`src/rtl/mc_pkg.sv`:
```
// Shared definitions for the multi-cycle MIPS-subset datapath: encodings,
// ALU control codes, controller states and small decode helpers.
package mc_pkg;

    localparam logic [5:0] OP_RTYPE = 6'h00;
    localparam logic [5:0] OP_ADDI  = 6'h08;
    localparam logic [5:0] OP_LW    = 6'h23;
    localparam logic [5:0] OP_SW    = 6'h2B;
    localparam logic [5:0] OP_BEQ   = 6'h04;

    localparam logic [5:0] FN_ADD = 6'h20;
    localparam logic [5:0] FN_SUB = 6'h22;
    localparam logic [5:0] FN_AND = 6'h24;
    localparam logic [5:0] FN_OR  = 6'h25;
    localparam logic [5:0] FN_SLT = 6'h2A;

    typedef enum logic [3:0] {
        ALU_AND = 4'd0,
        ALU_OR  = 4'd1,
        ALU_ADD = 4'd2,
        ALU_SUB = 4'd6,
        ALU_SLT = 4'd7
    } alu_ctl_e;

    typedef enum logic [2:0] {
        ST_RST, ST_FETCH, ST_DECODE, ST_EXEC, ST_MEM, ST_WB, ST_HALT
    } state_e;

    function automatic alu_ctl_e funct_to_alu(input logic [5:0] funct);
        case (funct)
            FN_SUB:  return ALU_SUB;
            FN_AND:  return ALU_AND;
            FN_OR:   return ALU_OR;
            FN_SLT:  return ALU_SLT;
            default: return ALU_ADD;
        endcase
    endfunction

    function automatic logic is_legal(input logic [5:0] opcode, input logic [5:0] funct);
        case (opcode)
            OP_RTYPE: return funct inside {FN_ADD, FN_SUB, FN_AND, FN_OR, FN_SLT};
            OP_ADDI, OP_LW, OP_SW, OP_BEQ: return 1'b1;
            default:  return 1'b0;
        endcase
    endfunction

endpackage

```
`src/rtl/mc_alu.sv`:
```
// Combinational ALU shared by branch-target, address and R-type computation.
module mc_alu
    import mc_pkg::*;
#(
    parameter int DATA_W = 32
) (
    input  alu_ctl_e            ctl,
    input  logic [DATA_W-1:0]   a,
    input  logic [DATA_W-1:0]   b,
    output logic [DATA_W-1:0]   y,
    output logic                zero
);

    always_comb begin
        case (ctl)
            ALU_AND: y = a & b;
            ALU_OR:  y = a | b;
            ALU_SUB: y = a - b;
            ALU_SLT: y = {{(DATA_W-1){1'b0}}, ($signed(a) < $signed(b))};
            default: y = a + b;
        endcase
    end

    assign zero = (y == '0);

endmodule

```
`src/rtl/mc_datapath.sv`:
```
// Multi-cycle MIPS-subset datapath: FSM-sequenced FETCH/DECODE/EXEC/MEM/WB over
// one shared memory port with a req/ready handshake.
module mc_datapath
    import mc_pkg::*;
#(
    parameter int               DATA_W   = 32,
    parameter int               ADDR_W   = 16,
    parameter int               NREGS    = 32,
    parameter logic [ADDR_W-1:0] RESET_PC = '0
) (
    input  logic                clk,
    input  logic                rst_n,
    output logic                mem_req,
    output logic                mem_we,
    output logic [ADDR_W-1:0]   mem_addr,
    output logic [DATA_W-1:0]   mem_wdata,
    input  logic [DATA_W-1:0]   mem_rdata,
    input  logic                mem_ready,
    output logic                retire,
    output logic                halted,
    output logic [ADDR_W-1:0]   dbg_pc
);

    localparam int RIDX_W = (NREGS > 1) ? $clog2(NREGS) : 1;

    state_e              state_q, state_d;
    logic [ADDR_W-1:0]   pc_q, pc_d;
    logic [31:0]         ir_q, ir_d;
    logic [DATA_W-1:0]   a_q, a_d, b_q, b_d, alu_q, alu_d, mdr_q, mdr_d;
    logic                retire_q, retire_d;
    logic [DATA_W-1:0]   regs_q [NREGS];

    logic                rf_we;
    logic [RIDX_W-1:0]   rf_waddr;
    logic [DATA_W-1:0]   rf_wdata;

    logic [5:0]          opcode, funct;
    logic [RIDX_W-1:0]   rs, rt, rd;
    logic [DATA_W-1:0]   imm_sext;
    logic                is_sw;

    alu_ctl_e            alu_ctl;
    logic [DATA_W-1:0]   alu_a, alu_b, alu_y;
    logic                alu_zero;
    logic                unused_ir_bits;

    assign opcode   = ir_q[31:26];
    assign funct    = ir_q[5:0];
    assign rs       = ir_q[21 +: RIDX_W];
    assign rt       = ir_q[16 +: RIDX_W];
    assign rd       = ir_q[11 +: RIDX_W];
    assign imm_sext = {{(DATA_W-16){ir_q[15]}}, ir_q[15:0]};
    assign is_sw    = (opcode == OP_SW);
    assign unused_ir_bits = ^ir_q[25:6];

    // In DECODE the ALU forms the branch target from the already-incremented PC.
    always_comb begin
        alu_ctl = ALU_ADD;
        alu_a   = a_q;
        alu_b   = imm_sext;
        if (state_q == ST_DECODE) begin
            alu_a = DATA_W'(pc_q);
            alu_b = imm_sext << 2;
        end else if (opcode == OP_RTYPE) begin
            alu_ctl = funct_to_alu(funct);
            alu_b   = b_q;
        end else if (opcode == OP_BEQ) begin
            alu_ctl = ALU_SUB;
            alu_b   = b_q;
        end
    end

    mc_alu #(.DATA_W(DATA_W)) u_alu (
        .ctl  (alu_ctl),
        .a    (alu_a),
        .b    (alu_b),
        .y    (alu_y),
        .zero (alu_zero)
    );

    always_comb begin
        state_d   = state_q;
        pc_d      = pc_q;
        ir_d      = ir_q;
        a_d       = a_q;
        b_d       = b_q;
        alu_d     = alu_q;
        mdr_d     = mdr_q;
        retire_d  = 1'b0;
        rf_we     = 1'b0;
        rf_waddr  = rt;
        rf_wdata  = alu_q;
        mem_req   = 1'b0;
        mem_we    = 1'b0;
        mem_addr  = '0;
        mem_wdata = '0;
        case (state_q)
            ST_RST: state_d = ST_FETCH;
            ST_FETCH: begin
                mem_req  = 1'b1;
                mem_addr = pc_q;
                if (mem_ready) begin
                    ir_d    = mem_rdata[31:0];
                    pc_d    = pc_q + ADDR_W'(4);
                    state_d = ST_DECODE;
                end
            end
            ST_DECODE: begin
                a_d     = regs_q[rs];
                b_d     = regs_q[rt];
                alu_d   = alu_y;
                state_d = is_legal(opcode, funct) ? ST_EXEC : ST_HALT;
            end
            ST_EXEC: begin
                if (opcode == OP_BEQ) begin
                    if (alu_zero) pc_d = alu_q[ADDR_W-1:0];
                    retire_d = 1'b1;
                    state_d  = ST_FETCH;
                end else begin
                    alu_d   = alu_y;
                    state_d = (opcode == OP_LW || is_sw) ? ST_MEM : ST_WB;
                end
            end
            ST_MEM: begin
                mem_req   = 1'b1;
                mem_we    = is_sw;
                mem_addr  = {alu_q[ADDR_W-1:2], 2'b00};
                mem_wdata = is_sw ? b_q : '0;
                if (mem_ready) begin
                    if (is_sw) begin
                        retire_d = 1'b1;
                        state_d  = ST_FETCH;
                    end else begin
                        mdr_d   = mem_rdata;
                        state_d = ST_WB;
                    end
                end
            end
            ST_WB: begin
                rf_we    = 1'b1;
                rf_waddr = (opcode == OP_RTYPE) ? rd : rt;
                rf_wdata = (opcode == OP_LW) ? mdr_q : alu_q;
                retire_d = 1'b1;
                state_d  = ST_FETCH;
            end
            default: state_d = ST_HALT;
        endcase
    end

    always_ff @(posedge clk or negedge rst_n) begin
        if (!rst_n) begin
            state_q  <= ST_RST;
            pc_q     <= RESET_PC;
            ir_q     <= '0;
            a_q      <= '0;
            b_q      <= '0;
            alu_q    <= '0;
            mdr_q    <= '0;
            retire_q <= 1'b0;
        end else begin
            state_q  <= state_d;
            pc_q     <= pc_d;
            ir_q     <= ir_d;
            a_q      <= a_d;
            b_q      <= b_d;
            alu_q    <= alu_d;
            mdr_q    <= mdr_d;
            retire_q <= retire_d;
        end
    end

    // R0 is never written, so it keeps its reset value of zero.
    for (genvar gi = 0; gi < NREGS; gi++) begin : g_reg
        always_ff @(posedge clk or negedge rst_n) begin
            if (!rst_n) begin
                regs_q[gi] <= '0;
            end else if (rf_we && (gi != 0) && (rf_waddr == RIDX_W'(gi))) begin
                regs_q[gi] <= rf_wdata;
            end
        end
    end

    assign retire = retire_q;
    assign halted = (state_q == ST_HALT);
    assign dbg_pc = pc_q;

endmodule

```
`config.mk`:
```
export PLATFORM = ihp-sg13g2
export DESIGN_NAME = mc_datapath
export DESIGN_NICKNAME = d
export VERILOG_FILES = /design/src/rtl/mc_pkg.sv /design/src/rtl/mc_alu.sv /design/src/rtl/mc_datapath.sv
export SDC_FILE = /design/constraint.sdc
export NUM_CORES = 2
export LEC_CHECK = 0
export ABC_AREA = 0
export BUFFER_PORTS_ARGS = -buffer_cell sg13g2_buf_2
export CAP_MARGIN = 15
export CORE_ASPECT_RATIO = 1.2
export CORE_MARGIN = 22
export CORE_UTILIZATION = 41
export CTS_CLUSTER_SIZE = 5
export DETAILED_ROUTE_END_ITERATION = 7
export GPL_ROUTABILITY_DRIVEN = 0
export PLACE_DENSITY_LB_ADDON = 0.15
export SLEW_MARGIN = 20
export SYNTH_ARGS = -nofsm -noshare
export SYNTH_HDL_FRONTEND = slang
export SYNTH_SLANG_ARGS = --single-unit
export TNS_END_PERCENT = 20
```
`constraint.sdc`:
```
create_clock -name clk -period 4.51 [get_ports clk]
set_input_delay 0.6765 -clock clk [delete_from_list [all_inputs] [get_ports clk]]
set_output_delay 0.6765 -clock clk [all_outputs]
set_load 0.02 [all_outputs]
```
==> impl_results.md <==
- Inserted Diodes: 0
- RR Endpoint: dbg_pc[2]$_DFFE_PN0P_
- Clock share of power: 49.0%
- Core area: 0.305 mm2
- Worst slew margin: 59.3%
- Area delta synth->final: 14.2%
- Min-delay src: regs_q[4]$_DFFE_PN0P_
- Achievable Freq: 230 MHz
- Final nets: 8013
- Hold Path Class: reg2reg
- Worst path required time: between 4000 and 5000 ps
- CP max FO: 8
- Crit-path slowest cell: nand4_1
- Synth Flop Type: dfrbpq_1
- Syn_nets: 7281
- Die area: 0.357 mm2
- R2r setup slk: ~160 ps
- Synth Area per Inst: 17.3 um2
- Final clock skew: 17.7 ps
- Final core area utilization: around 47%
- Most used cell, CP: buf_1
- Dpl hpwl: 280000 um
- Tapcell Cnt: 0
- #FFs+latches synth: around 1200
- Share of cells above drive strength 1: 6.89%
- CP max stage delay: 320 ps
- First-pass GRT wire length: 509000 um
- Cell Rows: 160
- Net Sw Frac: ~17%
- Post-synthesis cell type count: 40
- Clk Latency, worst-skew pair: about 450 ps
- Tcrit/Tclk final: 96.5%
- Commonest non-fill, non-tap cell in the layout: dfrbpq_1
- Placed inst area: 0.128 mm2
- Crit. End Element: flop
- Max cap viols: 0
- Min Tclk post-route: 4350 ps
- Total GRT Usage: 12.6%
- Antenna violations before repair: 3
- Cell Pwr Density: between 200 and 250 mW/mm2
- Net Switching: between 0.005 and 0.006 W
- Clock transition at path regs: approximately 20 ps
- 1st-iter DRT viols: 4604
- WP data arrival: 4670 ps
- Worst Tran Pin Value: 1020 ps
- Die W: approximately 550 um
- Starting Density: 41.1%
- Worst reg2reg startpoint: ir_q[29]$_DFFE_PN0P_
- Lkg Pwr: 11100 nW
- Most frequent cells in the layout: dfrbpq_1 (1172), buf_1 (1139), o21ai_1 (908)
- TritonCTS Sinks: 1172
- Post-Synthesis Cells: 7246
- Yosys warns: 1
- CTS tree: built
- Final hold violation count: 0
- Residual DRC: 0
- Internal power: 0.0257 W
- Fill cells: approximately 18000
- # H-tree levels: 6
- Num CTS Buffers: ~320
- Post-Route WL: 360000 um
- Sequential power share: between 40 and 50%
- Fin area: 0.143 mm2
- Critical path launch point: ir_q[29]$_DFFE_PN0P_
- Status: finished with violations
- DRT antenna net count: 0
- Worst Reg-to-Reg Cells: 23
- GRT overflow: 0
- CTS max path bufs: 4
- Wire per inst: ~45 um
- Cell Area, Synth: 0.126 mm2
- WS Path Type: reg2reg
- IO Port Bufs: slightly above 100
- Crit-path cells: nor3_2 > buf_1 > buf_1 > nand4_1 > nand3b_1 > a22oi_1 > a221oi_1 > or2_2 > nor3_1 > nor4_1 > buf_1 > mux2_1 > nor4_1 > nand4_1 > nor4_1 > buf_1 > nand4_1 > or4_1 > nor3_2 > buf_8 > buf_2 > mux2_1 > nand3_1
- Final setup fails: 0
- Worst vdd ir: 6.35 mV
- Die height: 650 um
- Vias per cell: 7.69
- Worst setup endpoint: dbg_pc[2]$_DFFE_PN0P_
- Root buf cell: buf_16
- Hold_buf cts: 0
- Via count of the first global-routing pass: roughly 59000
- Crit path launch type: flop
- Slew Limit Fails: 0
- Seq/Total Area, Yosys: 45.7%
- Via count: 61500
- Drt pass-1 iters: 5
- Max-fanout violation count: 1
- Logic pwr share: 5.4%
- Hold path depth: 2
- I/O pins: 103
- Failing checks: max-fanout violations
- Largest net degree at the start of global routing: 17
-- power groups by stage --
stage	clock network [W]	registers (W)	logic, W
2_1_floorplan	0	0.0142	0.00111
3_3_place_gp	0	0.0142	0.00163
3_5_place_dp	0	0.0142	0.00163
4_1_cts	0.0151	0.0141	0.00164
5_1_grt	0.0156	0.0141	0.00176
6_report	0.0151	0.0141	0.00166
-- per-layer routing --
layer / track usage [%] / routed length [um]
Metal3: 20.4 / 162000
Metal2: 30.1 / 174000
Metal5: 0 / 389
Metal4: 0.713 / 23500
-- layout make-up --
type	instances	area (um2)	area share (%)
Timing Repair Buffer	1324	10100	7.06
Clock buffer	338	15300	10.7
Multi-Input combinational cell	5076	60000	41.9
Sequential cell	1172	57400	40.1
Inverter	88	481	0.336
-- flip-flops by register name, summed over array words and instances (netlist names) --
| signal | count |
|---|---|
| regs_q | 992 |
| a_q | 32 |
| alu_q | 32 |
| b_q | 32 |
| ir_q | 32 |
| mdr_q | 32 |
| dbg_pc | 16 |
| state_q | 3 |
| retire | 1 |
-- kinds of logic (layout without fill, tap and decap cells) --
group / Yosys count / count (layout) / share of synthesized area [%]
AND/OR/NAND/NOR: 2274 / 2274 / 14.7
AO/OA/AOI/OAI: 2072 / 2072 / 16.0
flip-flops: 1172 / 1172 / 45.7
buffers and inverters: 998 / 1750 / 6.49
multiplexers: 698 / 698 / 16.7
XOR/XNOR: 32 / 32 / 0.370
-- metrics by stage --
| step | hold slack [ps] | total power (W) | setup slack, ps | cells | TNS, ps |
|---|---|---|---|---|---|
| floorplan | 268 | 0.0153 | 1270 | 7246 | 0 |
| global placement | 279 | 0.0158 | 68.8 | 7647 | 0 |
| detailed placement | 285 | 0.0158 | 81.5 | 7647 | 0 |
| CTS | 291 | 0.0308 | 83.7 | 7985 | 0 |
| global route | 302 | 0.0314 | -23.1 | 7998 | -31.3 |
| finish | 291 | 0.0309 | 157 | 7998 | 0 |
-- synth_stat cells, types with 13 or more instances --
| cell type | number | area, um2 |
|---|---|---|
| a21o_1 | 58 | 737 |
| a21oi_1 | 840 | 7620 |
| a221oi_1 | 169 | 2450 |
| a22oi_1 | 95 | 1030 |
| and2_1 | 111 | 1010 |
| buf_1 | 788 | 5720 |
| buf_2 | 52 | 472 |
| buf_4 | 34 | 494 |
| buf_8 | 30 | 708 |
| dfrbpq_1 | 1172 | 57400 |
| inv_1 | 87 | 474 |
| mux2_1 | 285 | 5170 |
| mux4_1 | 413 | 15700 |
| nand2_1 | 746 | 5410 |
| nand2b_1 | 121 | 1100 |
| nand3_1 | 123 | 1120 |
| nand4_1 | 45 | 490 |
| nor2_1 | 732 | 5310 |
| nor2b_1 | 98 | 889 |
| nor3_1 | 140 | 1270 |
| nor4_1 | 30 | 327 |
| o21ai_1 | 908 | 8240 |
| or2_1 | 46 | 417 |
| or3_1 | 13 | 165 |
| or4_1 | 14 | 203 |
| xnor2_1 | 26 | 377 |
-- what timing repair did --
action                                  in CTS  in global routing
endpoints found under the setup margin       0                 16
resized for setup                            0                 10
setup buffers                                0                 13
-- critical path, delay by kind of cell, from the launching register on --
kind	cells	cell delay (ps)
simple gates	13	2270
buf+inv	6	880
compound gates	2	460
mux	2	370
flops	1	220
-- worst min path at each step --
stage                         endpoint  slack, ps
2_1_floorplan  regs_q[349]$_DFFE_PN0P_        270
3_3_place_gp   regs_q[352]$_DFFE_PN0P_        280
3_5_place_dp   regs_q[352]$_DFFE_PN0P_        280
4_1_cts        regs_q[352]$_DFFE_PN0P_        290
5_1_grt        regs_q[352]$_DFFE_PN0P_        300
6_report         regs_q[4]$_DFFE_PN0P_        290
(Power assumes the default switching activity.)
